[config.mk]
export PLATFORM = ihp-sg13g2
export DESIGN_NAME = dram_slot_arb
export DESIGN_NICKNAME = d
export VERILOG_FILES = /design/src/rtl/dram_arb_pkg.sv /design/src/rtl/owner_fifo.sv /design/src/rtl/dram_slot_arb.sv
export SDC_FILE = /design/constraint.sdc
export NUM_CORES = 1
export LEC_CHECK = 0
export ABC_AREA = 0
export BUFFER_PORTS_ARGS = -buffer_cell sg13g2_buf_2
export CORE_UTILIZATION = 40
export DETAILED_ROUTE_END_ITERATION = 7
export PLACE_DENSITY = 0.7
export SYNTH_ARGS = -nofsm -noshare
export SYNTH_HDL_FRONTEND = slang
export SYNTH_SLANG_ARGS = --single-unit
[constraint.sdc]
create_clock -name clk -period 2 [get_ports clk]
set_input_delay 0.2 -clock clk [delete_from_list [all_inputs] [get_ports clk]]
set_output_delay 0.2 -clock clk [all_outputs]
set_load 0.005 [all_outputs]
[src/rtl/dram_arb_pkg.sv]
// rtl/dram_arb_pkg.sv - shared owner encoding, address width and byte-select constants for the DRAM slot arbiter
package dram_arb_pkg;

    typedef enum logic [2:0] {
        OWN_NONE = 3'd0,
        OWN_VID  = 3'd1,
        OWN_CPU  = 3'd2,
        OWN_DMA  = 3'd3,
        OWN_TS   = 3'd4
    } owner_t;

    localparam int AW_DEF = 21;

    localparam logic [1:0] BSEL_LO   = 2'b01;
    localparam logic [1:0] BSEL_HI   = 2'b10;
    localparam logic [1:0] BSEL_WORD = 2'b11;

endpackage

[src/rtl/owner_fifo.sv]
// rtl/owner_fifo.sv - in-order FIFO of read owners awaiting their DRAM return strobe
module owner_fifo
    import dram_arb_pkg::*;
#(
    parameter int DEPTH = 4
) (
    input  logic                           clk,
    input  logic                           rst,
    input  logic                           push,
    input  owner_t                         push_data,
    input  logic                           pop,
    output owner_t                         head,
    output logic                           full,
    output logic                           empty,
    output logic [$clog2(DEPTH+1)-1:0]     count
);

    localparam int PW = (DEPTH > 1) ? $clog2(DEPTH) : 1;
    localparam int CW = $clog2(DEPTH+1);

    owner_t          mem [DEPTH];
    logic [PW-1:0]   wr_ptr;
    logic [PW-1:0]   rd_ptr;
    logic            do_push;
    logic            do_pop;

    assign full    = (count == CW'(DEPTH));
    assign empty   = (count == '0);
    assign do_pop  = pop && !empty;
    // a pop in the same clock frees the slot a push into a full FIFO needs
    assign do_push = push && (!full || do_pop);
    assign head    = mem[rd_ptr];

    always_ff @(posedge clk) begin
        if (do_push) begin
            mem[wr_ptr] <= push_data;
        end
    end

    always_ff @(posedge clk or posedge rst) begin
        if (rst) begin
            wr_ptr <= '0;
            rd_ptr <= '0;
            count  <= '0;
        end else begin
            if (do_push) begin
                wr_ptr <= (wr_ptr == PW'(DEPTH-1)) ? '0 : wr_ptr + 1'b1;
            end
            if (do_pop) begin
                rd_ptr <= (rd_ptr == PW'(DEPTH-1)) ? '0 : rd_ptr + 1'b1;
            end
            case ({do_push, do_pop})
                2'b10:   count <= count + 1'b1;
                2'b01:   count <= count - 1'b1;
                default: count <= count;
            endcase
        end
    end

endmodule

[src/rtl/dram_slot_arb.sv]
// rtl/dram_slot_arb.sv - slot arbiter for the shared DRAM port: grant at c3, command register, read-return routing
module dram_slot_arb
    import dram_arb_pkg::*;
#(
    parameter int AW       = AW_DEF,
    parameter int STARVE   = 8,
    parameter int RQ_DEPTH = 4
) (
    input  logic          clk,
    input  logic          rst,
    input  logic          c3,
    input  logic          vid_req,
    input  logic [AW-1:0] vid_addr,
    input  logic          cpu_req,
    input  logic [AW-1:0] cpu_addr,
    input  logic          cpu_wr,
    input  logic [15:0]   cpu_wrdata,
    input  logic          cpu_wrbsel,
    input  logic          dma_req,
    input  logic [AW-1:0] dma_addr,
    input  logic          dma_wr,
    input  logic [15:0]   dma_wrdata,
    input  logic          ts_req,
    input  logic [AW-1:0] ts_addr,
    output logic          cpu_next,
    output logic          cpu_strobe,
    output logic          cpu_latch,
    output logic          vid_strobe,
    output logic          dma_strobe,
    output logic          ts_strobe,
    output logic          dma_next,
    output logic          ts_next,
    output logic          dram_req,
    output logic [AW-1:0] dram_addr,
    output logic          dram_wr,
    output logic [15:0]   dram_wrdata,
    output logic [1:0]    dram_bsel,
    input  logic          dram_rdstb,
    output logic          ret_err
);

    localparam int CW = $clog2(STARVE+1);
    localparam int QW = $clog2(RQ_DEPTH+1);

    owner_t          grant;
    owner_t          cmd_owner;
    owner_t          rr_ptr;
    owner_t          q_head;
    logic [QW-1:0]   q_count;
    logic            q_full;
    logic            q_empty;
    logic [CW-1:0]   dma_cnt;
    logic [CW-1:0]   ts_cnt;
    logic            latch_q;
    logic            pend_rd;
    logic            rd_block;
    logic            rd_hit;
    logic            vid_ok, cpu_ok, dma_ok, ts_ok;
    logic            dma_starved, ts_starved;
    owner_t          rr_pick;

    // a read issued this clock is pushed now but not yet in count
    assign pend_rd  = dram_req && !dram_wr;
    assign rd_block = q_full || (pend_rd && q_count == QW'(RQ_DEPTH-1));

    assign vid_ok = vid_req && !rd_block;
    assign cpu_ok = cpu_req && (cpu_wr || !rd_block);
    assign dma_ok = dma_req && (dma_wr || !rd_block);
    assign ts_ok  = ts_req && !rd_block;

    assign dma_starved = (dma_cnt >= CW'(STARVE));
    assign ts_starved  = (ts_cnt >= CW'(STARVE));
    assign rr_pick     = (rr_ptr == OWN_DMA) ? OWN_DMA : OWN_TS;

    always_comb begin
        grant = OWN_NONE;
        if (vid_ok)
            grant = OWN_VID;
        else if (dma_ok && dma_starved && ts_ok && ts_starved)
            grant = rr_pick;
        else if (dma_ok && dma_starved)
            grant = OWN_DMA;
        else if (ts_ok && ts_starved)
            grant = OWN_TS;
        else if (cpu_ok)
            grant = OWN_CPU;
        else if (dma_ok && ts_ok)
            grant = rr_pick;
        else if (dma_ok)
            grant = OWN_DMA;
        else if (ts_ok)
            grant = OWN_TS;
    end

    assign dma_next = c3 && (grant == OWN_DMA);
    assign ts_next  = c3 && (grant == OWN_TS);
    assign cpu_next = !vid_req && !rst;

    assign rd_hit     = dram_rdstb && !q_empty;
    assign vid_strobe = rd_hit && (q_head == OWN_VID);
    assign cpu_strobe = rd_hit && (q_head == OWN_CPU);
    assign dma_strobe = rd_hit && (q_head == OWN_DMA);
    assign ts_strobe  = rd_hit && (q_head == OWN_TS);
    assign cpu_latch  = latch_q || cpu_strobe;

    owner_fifo #(.DEPTH(RQ_DEPTH)) u_owner_fifo (
        .clk       (clk),
        .rst       (rst),
        .push      (pend_rd),
        .push_data (cmd_owner),
        .pop       (rd_hit),
        .head      (q_head),
        .full      (q_full),
        .empty     (q_empty),
        .count     (q_count)
    );

    always_ff @(posedge clk or posedge rst) begin
        if (rst) begin
            dram_req    <= 1'b0;
            dram_addr   <= '0;
            dram_wr     <= 1'b0;
            dram_wrdata <= '0;
            dram_bsel   <= '0;
            cmd_owner   <= OWN_NONE;
            rr_ptr      <= OWN_DMA;
            dma_cnt     <= '0;
            ts_cnt      <= '0;
            latch_q     <= 1'b0;
            ret_err     <= 1'b0;
        end else begin
            dram_req <= 1'b0;
            if (dram_rdstb && q_empty)
                ret_err <= 1'b1;

            if (cpu_strobe)
                latch_q <= 1'b1;
            else if (c3 && (!cpu_req || grant == OWN_CPU))
                latch_q <= 1'b0;

            if (c3) begin
                if (grant != OWN_NONE) begin
                    dram_req  <= 1'b1;
                    cmd_owner <= grant;
                end
                case (grant)
                    OWN_VID: begin
                        dram_addr   <= vid_addr;
                        dram_wr     <= 1'b0;
                        dram_wrdata <= '0;
                        dram_bsel   <= BSEL_WORD;
                    end
                    OWN_CPU: begin
                        // the CPU byte is replicated; bsel picks which lane DRAM writes
                        dram_addr   <= cpu_addr;
                        dram_wr     <= cpu_wr;
                        dram_wrdata <= cpu_wr ? {cpu_wrdata[7:0], cpu_wrdata[7:0]} : 16'h0000;
                        dram_bsel   <= !cpu_wr ? BSEL_WORD : (cpu_wrbsel ? BSEL_HI : BSEL_LO);
                    end
                    OWN_DMA: begin
                        dram_addr   <= dma_addr;
                        dram_wr     <= dma_wr;
                        dram_wrdata <= dma_wr ? dma_wrdata : 16'h0000;
                        dram_bsel   <= BSEL_WORD;
                        rr_ptr      <= OWN_TS;
                    end
                    OWN_TS: begin
                        dram_addr   <= ts_addr;
                        dram_wr     <= 1'b0;
                        dram_wrdata <= '0;
                        dram_bsel   <= BSEL_WORD;
                        rr_ptr      <= OWN_DMA;
                    end
                    default: ;
                endcase

                if (!dma_req || grant == OWN_DMA)
                    dma_cnt <= '0;
                else if (dma_cnt < CW'(STARVE))
                    dma_cnt <= dma_cnt + 1'b1;

                if (!ts_req || grant == OWN_TS)
                    ts_cnt <= '0;
                else if (ts_cnt < CW'(STARVE))
                    ts_cnt <= ts_cnt + 1'b1;
            end
        end
    end

endmodule
### Word level (Yosys, flattened, before mapping)

Memory sizes are Yosys's and may differ from the RTL's.
Cells that the tools add are included.

* flip-flop bits (word level): 64
* bits in writable memories: 12
* input bits: 127
* output and inout port bits: 50
* word-level logic and storage cells: 130
* memories kept: 1

* add/subtract/negate cells: 6
* magnitude comparators: 4
* equal/unequal tests: 15
* multiplexer cells: 31
* reduce and logical (&&, ||, !) cells: 59

Memories
* u_owner_fifo.mem: depth 4, width 3, read ports 1, clocked after Yosys merged registers in 0, write ports 1, line owner_fifo.sv:21 `owner_t mem [DEPTH];`

Operators with widths (number)
* 21-bit case mux with 4 select lines: 1
* 16-bit case mux with 3 select lines: 1
* 16-bit 2-to-1 mux: 2
* 3-bit 2-to-1 mux: 9
* 1-bit logical AND: 23
* 3-bit by 2-bit equality test with 1-bit output, second input constant: 6
* 4-bit 2-to-1 mux: 4
* 2-bit AND reduction: 7
* 3-bit case mux with 2 select lines: 2
* 2-bit nonzero test: 6
* 3-bit equality test, second input constant: 3
* 1-bit logical NOT: 9
* 4-bit by 1-bit adder with 4-bit output, second input constant: 2
* 4-bit >= comparator, second input constant: 2
* 1-bit logical OR: 8
* 4-bit < comparator, second input constant: 2
* 2-bit 2-to-1 mux: 4
* 2-bit equality test, second input constant: 3
* 3-bit by 1-bit equality test with 1-bit output, second input constant: 2
* 1-bit 2-to-1 mux: 6
* 3-bit nonzero test: 2
* 2-bit by 1-bit adder with 2-bit output, second input constant: 2
* 2-bit case mux with 2 select lines: 1
* 4-bit nonzero test: 1
* other kinds (7): 7

### Longest topological paths before layout

Gate-level depths: netlist of the first run.

* depth in word-level cells: 19
* depth in mapped cells: 13

### Cells and area by module

From an unflattened synthesis of the first run, not the netlist that was laid out.

* cells, all modules: 516
* area total of the unflattened synthesis: 7778.6 um2

By module, submodules not included
* dram_slot_arb: times used 1, cells each 439, area each 6078.5 um2, sequential area each 2743.4 um2
* owner_fifo: times used 1, cells each 77, area each 1700.1 um2, sequential area each 930.8 um2

### Least setup slack after synthesis of the first run

OpenSTA, ideal clock, no wires.

* path kind: reg-to-reg
* start: reg u_owner_fifo.count[1]
* end: reg dram_addr[0]
* arrival time: 1.377 ns
* data required time: 1.875 ns
* slack: 0.498 ns
* cell stages (with the launch flop): 13
* buffers on the path: 5
* clock period less this slack: 1.502 ns
* cells stage by stage: dfrbpq_1 > buf_8 > nand3b_1 > or2_1 > buf_4 > a221oi_1 > buf_2 > a21oi_2 > a21o_1 > buf_1 > buf_4 > a221oi_1 > a21oi_1

* cells in the longest elaborated chain, start to end: 16
* elaborated cells between the ends (all ways): 31

Ends and longest elaborated chain
* from (decl): line owner_fifo.sv:15 `output logic [$clog2(DEPTH+1)-1:0] count`
* from (signal assigned): line owner_fifo.sv:53 `2'b10: count <= count + 1'b1;`
* from (signal assigned): line owner_fifo.sv:54 `2'b01: count <= count - 1'b1;`
* from (signal assigned): line owner_fifo.sv:55 `default: count <= count;`
* 3-bit by 2-bit equality test with 1-bit output: line dram_slot_arb.sv:64 `assign rd_block = q_full || (pend_rd && q_count == QW'(RQ_DEPTH-1));`
* 1-bit logical AND: line dram_slot_arb.sv:64
* 1-bit logical OR *: line dram_slot_arb.sv:64
* 1-bit logical NOT *
* 1-bit logical AND / 1-bit logical OR (equally long branches): line dram_slot_arb.sv:69, dram_slot_arb.sv:68
* 3-bit 2-to-1 mux / 1-bit logical AND (equally long branches): line dram_slot_arb.sv:91, dram_slot_arb.sv:68
* 3-bit 2-to-1 mux / 1-bit logical AND (equally long branches): line dram_slot_arb.sv:89, dram_slot_arb.sv:87
* 3-bit 2-to-1 mux: line dram_slot_arb.sv:87 `else if (dma_ok && ts_ok)`
* 3-bit 2-to-1 mux: line dram_slot_arb.sv:85 `else if (cpu_ok)`
* 3-bit 2-to-1 mux: line dram_slot_arb.sv:83 `else if (ts_ok && ts_starved)`
* 3-bit 2-to-1 mux: line dram_slot_arb.sv:81 `else if (dma_ok && dma_starved)`
* 3-bit 2-to-1 mux: line dram_slot_arb.sv:79 `else if (dma_ok && dma_starved && ts_ok && ts_starved)`
* 3-bit 2-to-1 mux *: line dram_slot_arb.sv:77 `if (vid_ok)`
* 3-bit by 2-bit equality test with 1-bit output, or another cell as far along: line dram_slot_arb.sv:146 `case (grant)`
* 4-bit nonzero test (no source line)
* 2-bit AND reduction (no source line)
* to (signal assigned): line dram_slot_arb.sv:148 `dram_addr <= vid_addr;`
* to (signal assigned): line dram_slot_arb.sv:155 `dram_addr <= cpu_addr;`
* to (signal assigned): line dram_slot_arb.sv:161 `dram_addr <= dma_addr;`
* to (decl): line dram_slot_arb.sv:34 `output logic [AW-1:0] dram_addr,`

Every way passes the cells marked *; elsewhere a longest branch is shown, timed or not.
A chain may end at the register's enable or synchronous reset.

### Final worst setup path of the first run

* start: reg u_owner_fifo.count[2]
* end: out dma_next

* cells in the longest elaborated chain, start to end: 15
* elaborated cells between the ends (all ways): 26

Ends and longest elaborated chain
* 3-bit by 2-bit equality test with 1-bit output: line dram_slot_arb.sv:64
* 1-bit logical AND: line dram_slot_arb.sv:64
* 1-bit logical OR *: line dram_slot_arb.sv:64
* 1-bit logical NOT *
* 1-bit logical AND / 1-bit logical OR (equally long branches): line dram_slot_arb.sv:69, dram_slot_arb.sv:68
* 3-bit 2-to-1 mux / 1-bit logical AND (equally long branches): line dram_slot_arb.sv:91, dram_slot_arb.sv:68
* 3-bit 2-to-1 mux / 1-bit logical AND (equally long branches): line dram_slot_arb.sv:89, dram_slot_arb.sv:87
* 3-bit 2-to-1 mux: line dram_slot_arb.sv:87
* 3-bit 2-to-1 mux: line dram_slot_arb.sv:85
* 3-bit 2-to-1 mux: line dram_slot_arb.sv:83
* 3-bit 2-to-1 mux: line dram_slot_arb.sv:81
* 3-bit 2-to-1 mux: line dram_slot_arb.sv:79
* 3-bit 2-to-1 mux *: line dram_slot_arb.sv:77
* 3-bit by 2-bit equality test with 1-bit output *: line dram_slot_arb.sv:95 `assign dma_next = c3 && (grant == OWN_DMA);`
* 1-bit logical AND *: line dram_slot_arb.sv:95
* to (decl): line dram_slot_arb.sv:31 `output logic dma_next,`

Marks and branches as above.

==> results.yml, run 1 <==
outcome:
  status: "finished with violations"
  violations: "fanout limit"
timing:
  drv_fanout: 1
  tns_ns: 0
  clock.fmax_mhz: 545
  drv_slew: 0
  fin_crit_sh: 0.918
  hold_viol_final: 0
  setup_violations: 0
  skew_ns: 0.00537
  layout_min_cycle_time_ns: 1.84
  relSlewSlack: 0.851
  worstMarginPinSlew_ns: 0.373
global_route:
  grt_overflow_total: 0
  grt_pass1_vias: 4371
  track_usage: 0.0829
  grt_pass1_wl_um: 27800
  antenna_found_initial: 0
  grt_start_max_net_pins: 17
yosys:
  synth_mux_area_frac: 0.0439
  ys_seq_elements: 75
  synth_comb_area_leader: "compound AO/OA/AOI/OAI gates"
  syn_inst: 468
  avgSynthCellArea_um2: 16.2
  syn_area_mm2: 0.00757
  ys_seq_area_frac: 0.485
  yosysWarnings: 1
  synth_xor_area_frac: 0.00959
  synth_compound_area_frac: 0.213
  ys_types: 34
  synth_simple_gate_area_frac: 0.183
  synth_ff_type: "dfrbpq_1"
critical_path:
  rrSetupSlack_ns: 0.18
  critPathKind: "flip-flop to primary output"
  arrival_ns: 1.64
  r2r-end: "dram_addr[4]"
  path_max_fanout: 8
  timing.rr.start: "u_owner_fifo.count[1]"
  cp-end-kind: "primary output"
  critPathRequiredTime_ns: 1.80
  reg2reg_depth: 11
  start_kind: "flip-flop"
floorplan:
  core_area_mm2: 0.0187
  die_area_mm2: 0.0298
  start_util: 0.405
  ios: 177
  tapCellCount: 0
  die_h_um: 173
  num_rows: 36
  die_w_um: 173
pwr:
  ir_drop_uv: 9350
  switching_share: 0.232
  power_frac_seq: 0.565
  combPwrFrac: 0.232
  p_per_area_mw_per_mm2: 511
  p_sw_mw: 1.15
  pwr-share-clk: 0.203
  intPower_mw: 3.80
  p_leak_nw: 617
cts:
  clockBufferDepth: 2
  htree_levels: 4
  cts_tree: "built"
  clkTransAtPathRegs_ns: 0.03
  cts_buffers: 17
  insertion_delay_ns: 0.33
  cts.sinks: 75
  cts-root-buf: "buf_4"
drt:
  wirelength_um: 18100
  via_per_inst: 5.95
  dr_wl_metal4_um: 490
  drt_drc_violations_left: 0
  metal3_length_um: 8580
  via_count: 4090
  highest_layer: "Metal5"
  ant_nets: 0
  drt_pass1_iterations: 4
  drtIter0Drc: 152
  post_drt_wl_per_cell_um: 26.4
  drt-metal2-wl_um: 9030
finish:
  fill_cells: 1086
  drive_above_1_share: 0.297
  fin_nets: 811
  utilization: 0.519
  n_antenna_cell: 0
  finalInstanceArea_mm2: 0.00970
  area_delta_synth_final_pct: 28.1
place:
  port_buffers: 168
  placed_area_mm2: 0.00921
  gp_congestion: 0.611
  dp_hpwl_um: 14900
min_path:
  holdPathEnd: "dma_cnt[3]"
  min_from: "c3"
  hold_path_depth: 2
  holdCritPathClass: "input pin to flip-flop"
flow_run:
  cap_violations: 0
-- how the worst max path moves through the flow --
stage,startpoint,to,slack (ns),cells past startpoint
3_3_place_gp,u_owner_fifo.count[2],dram_addr[17],0.14,9
4_1_cts,u_owner_fifo.count[2],dram_addr[4],0.05,9
2_1_floorplan,rst,cmd_owner[0],0.49,1
3_5_place_dp,u_owner_fifo.count[2],dram_addr[7],0.08,9
5_1_grt,u_owner_fifo.count[1],dram_addr[20],-0.02,10
6_report,u_owner_fifo.count[2],dma_next,0.16,7
-- timing repair --
action                                  CTS  global route
pin swaps                                 0             3
setup buffers                             0             5
resized for setup                         2            10
endpoints found under the setup margin    2            36
hold buffers                              0             0
-- metrics by stage --
step | power [mW] | hold WS (ns) | setup WS (ns) | std cells
2_1_floorplan | 3.51 | 0.273 | 0.488 | 479
3_3_place_gp | 3.91 | 0.273 | 0.136 | 660
3_5_place_dp | 3.95 | 0.279 | 0.0840 | 660
4_1_cts | 4.97 | 0.0227 | 0.0533 | 682
5_1_grt | 5.21 | 0.0249 | -0.0182 | 687
6_report | 4.95 | 0.0367 | 0.165 | 687
-- Yosys cell counts, types with 3 or more instances --
| cell type | number | area share |
|---|---|---|
| and2_1 | 24 | 0.029 |
| mux4_1 | 3 | 0.015 |
| nor2_1 | 81 | 0.078 |
| nor3_1 | 8 | 0.0096 |
| or2_1 | 4 | 0.0048 |
| mux2_1 | 12 | 0.029 |
| nand4_1 | 5 | 0.0072 |
| nand2b_1 | 5 | 0.0060 |
| and3_1 | 4 | 0.0067 |
| buf_4 | 4 | 0.0077 |
| nand2_1 | 14 | 0.013 |
| nand3_1 | 3 | 0.0036 |
| o21ai_1 | 18 | 0.022 |
| dfrbpq_1 | 75 | 0.49 |
| buf_2 | 18 | 0.022 |
| a221oi_1 | 27 | 0.052 |
| a21oi_1 | 50 | 0.060 |
| xnor2_1 | 5 | 0.0096 |
| buf_1 | 16 | 0.015 |
| a21o_1 | 12 | 0.020 |
| nor2b_1 | 7 | 0.0084 |
| a22oi_1 | 40 | 0.057 |
| inv_1 | 18 | 0.013 |
-- power groups by stage --
stage	Combinational [mW]	Sequential [mW]	Clock [mW]
finish	1.15	2.80	1.00
detailed placement	1.13	2.82	0
floorplan	0.757	2.76	0
global route	1.28	2.84	1.09
global placement	1.11	2.80	0
CTS	1.14	2.80	1.03
-- registers in the layout (all words and copies together) (netlist names) --
register / count
dram_bsel: 2
u_owner_fifo.wr_ptr: 2
rr_ptr: 2
dram_wrdata: 16
u_owner_fifo.rd_ptr: 2
latch_q: 1
dram_addr: 21
dram_wr: 1
ret_err: 1
ts_cnt: 4
u_owner_fifo.count: 3
cmd_owner: 3
u_owner_fifo.mem: 12
dram_req: 1
dma_cnt: 4
-- cell families after synthesis --
logic type	count (synthesis)
AO/OA/AOI/OAI	148
multiplexers	15
other	1
flip-flops	75
AND/OR/NAND/NOR	165
buffers and inverters	59
XOR/XNOR	5
-- layout by cell type, fill, tap and decap left out, drive strengths merged, types with 3 or more instances in the layout --
cell type,instances
o21ai,18
a221oi,27
nor2,82
buf,243
inv,24
mux4,3
tiehi,12
nand4,5
nand2b,5
a21o,12
dfrbpq,75
nor2b,7
or2,4
mux2,12
xnor2,5
a22oi,40
nor3,9
nand2,15
a21oi,51
and2,24
and3,4
nand3,3
-- per-layer routing --
layer,vias up,global-route usage
Metal1,2161,-
Metal2,1831,0.194
Metal3,96,0.141
Metal4,2,0.00184
Metal5,-,0
-- critical path: stages, from the launching register on --
cell and delay [ns]:
dfrbpq_2 0.23, buf_2 0.14, nor2b_1 0.14, a21oi_1 0.10, a221oi_1 0.25, a21oi_2 0.19
nor3_2 0.15, buf_2 0.12
-- cell type report --
cell class,count,area (µm²),area share
inverter,19,105,0.0109
clock buffer,17,392,0.0404
sequential,75,3680,0.379
timing repair buffer,226,1990,0.205
tie,12,87.1,0.00898
multi-input combinational,333,3420,0.353
clock inverter,5,27.2,0.00281
Power figures use the tool's default switching activity.
==> run 2, diff against run 1 <==
--- a/config.mk
+++ b/config.mk
@@ -7,9 +7,12 @@
 export LEC_CHECK = 0
 export ABC_AREA = 0
 export BUFFER_PORTS_ARGS = -buffer_cell sg13g2_buf_2
-export CORE_UTILIZATION = 40
+export CELL_PAD_IN_SITES_DETAIL_PLACEMENT = 0
+export CELL_PAD_IN_SITES_GLOBAL_PLACEMENT = 1
+export CORE_UTILIZATION = 39
+export CTS_BUF_LIST = sg13g2_buf_4
 export DETAILED_ROUTE_END_ITERATION = 7
-export PLACE_DENSITY = 0.7
+export PLACE_DENSITY = 0.86
 export SYNTH_ARGS = -nofsm -noshare
 export SYNTH_HDL_FRONTEND = slang
 export SYNTH_SLANG_ARGS = --single-unit
==> run 2 against run 1 <==
Against the previous run:
- the flow still finishes with violations (fanout limit)
- cell count did not move
- critical path depth grew 2
- global-route usage about the same
- die area increased by 2.0%
- wire length is 4.1% higher
- clock power is 33% lower
- clock-buffer cell count is the same
- clock skew rose by 0.0031 ns
- critical endpoint is now dram_addr[14]
- largest cell class unchanged
==> results.yml, run 2 (synthesis results as in run 1) <==
outcome:
  status: "finished with violations"
  violations: "fanout limit"
timing:
  drv_fanout: 1
  skew_ns: 0.00844
  fin_crit_sh: 0.924
  relSlewSlack: 0.840
  hold_viol_final: 0
  clock.fmax_mhz: 541
  setup_violations: 0
  layout_min_cycle_time_ns: 1.85
  worstMarginPinSlew_ns: 0.402
  drv_slew: 0
  tns_ns: 0
  holdWs_ns: 0.0894
  grt_setup_unrepaired: "no"
cts:
  clockBufferDepth: 2
  cts_tree: "built"
  cts.sinks: 75
  clkTransAtPathRegs_ns: 0.05
  insertion_delay_ns: 0.28
  cts-root-buf: "buf_4"
  cts_buffers: 17
  htree_levels: 4
floorplan:
  die_w_um: 174
  die_area_mm2: 0.0304
  tapCellCount: 0
  die_h_um: 174
  num_rows: 36
  start_util: 0.401
  ios: 177
  core_area_mm2: 0.0189
finish:
  drive_above_1_share: 0.291
  reg.largest.list: "dram_addr (21), dram_wrdata (16), u_owner_fifo.mem (12)"
  fin_nets: 811
  n_antenna_cell: 0
  layout_commonest_cell: "buf_2"
  seq_area_mm2: 0.00367
  multi_input_area_mm2: 0.00340
  utilization: 0.503
  fill_cells: 1111
  largest_reg_flops: 21
  regMostFlops: "dram_addr"
  area_delta_synth_final_pct: 25.5
  layout_common_cells: "buf_2, nor2_1, dfrbpq_1, a21oi_1, buf_1"
global_route:
  grt_start_max_net_pins: 17
  antenna_found_initial: 0
  grt_pass1_wl_um: 28700
  track_usage: 0.0826
  grt_pass1_vias: 4272
  grt_overflow_total: 0
pwr:
  p_per_area_mw_per_mm2: 485
  p_leak_nw: 635
  ir_drop_uv: 4020
  power_mw: 4.61
critical_path:
  critPathRequiredTime_ns: 2.16
  cp-end-kind: "flip-flop"
  cpLargestDelayFamily: "compound AO/OA/AOI/OAI gates"
  path_max_fanout: 8
  max_stage_delay_ns: 0.26
  worst-path-buf-inv: 2
  critPathKind: "flip-flop to flip-flop"
  start_kind: "flip-flop"
  arrival_ns: 2.00
  slowest_stage: "dfrbpq_1"
  crit_chain: "nand3b_1, or2_2, a221oi_1, buf_2, a21oi_2, a21o_1, buf_1, a221oi_1, a21oi_1"
  cpMostUsedCell: "a221oi_1"
drt:
  via_count: 4072
  drt_pass1_iterations: 4
  wirelength_um: 18900
  via_per_inst: 5.93
  drt_drc_violations_left: 0
  post_drt_wl_per_cell_um: 27.4
  drtIter0Drc: 195
  ant_nets: 0
place:
  gp_congestion: 0.609
  dp_hpwl_um: 15700
  port_buffers: 168
flow_run:
  cap_violations: 0
min_path:
  holdCritPathClass: "input pin to flip-flop"
[run 2: cell count changes in the layout (fill, tap and decap cells not counted), moves of 2 or more]
cell	delta
buf_1	-2
buf_2	+4
buf_4	+16
nor2_1	+2
nor3_2	-2
buf_8	-18
nor2_2	-2
nor3_1	+2
[run 2: path summary, 6_finish.rpt]
check,start,to,slack [ns],depth (start not counted)
max,u_owner_fifo.count[1],dram_addr[14],0.15,9
min,c3,dma_cnt[3],0.09,2
max reg2reg,u_owner_fifo.count[1],dram_addr[14],0.15,9
min reg2reg,ret_err,ret_err,0.28,1
max in group asynchronous,rst,dram_addr[1],1.28,4
min in group asynchronous,rst,dma_cnt[3],0.38,3
[run 2: per-layer routing]
| layer | routed length, µm | share of wire | vias up | global-route usage |
|---|---|---|---|---|
| Metal4 | 380 | 0.020 | 0 | 0 |
| Metal1 | - | - | 2158 | - |
| Metal3 | 8760 | 0.46 | 75 | 0.138 |
| Metal2 | 9710 | 0.52 | 1839 | 0.200 |
| Metal5 | 0 | 0 | - | 0 |
[run 2: area by class of cell]
type | instances | area share
clock buffers | 17 | 0.0260
tie cells | 12 | 0.00917
repair buffers | 226 | 0.206
inverters | 19 | 0.0111
multi-input cells | 333 | 0.358
clock inverters | 5 | 0.00286
flip-flops and latches | 75 | 0.387
[run 2: what timing repair did]
item,in CTS,in global routing
endpoints found under the setup margin,1,33
gates resized for setup,0,6
setup buffers,1,0
hold buffers,0,0
[run 2: report_power, final]
part	internal, mW	switching (mW)
Sequential	2.59	0.211
Combinational	0.589	0.552
Clock	0.317	0.354
[run 2: worst register-to-register path, stage delays in order, from the launching register on]
cell      delay, ns
dfrbpq_1       0.26
nand3b_1       0.17
or2_2          0.22
a221oi_1       0.15
buf_2          0.15
a21oi_2        0.08
a21o_1         0.22
buf_1          0.18
a221oi_1       0.19
a21oi_1        0.10
[run 2: through the flow]
stage | instances | instance area, µm² | setup WS, ns
after global placement | 664 | 9210 | 0.154
after floorplan | 479 | 7650 | 0.488
after CTS | 687 | 9490 | 0.0805
final | 687 | 9500 | 0.152
after global routing | 687 | 9500 | 0.0149
after detailed placement | 664 | 9210 | 0.0925
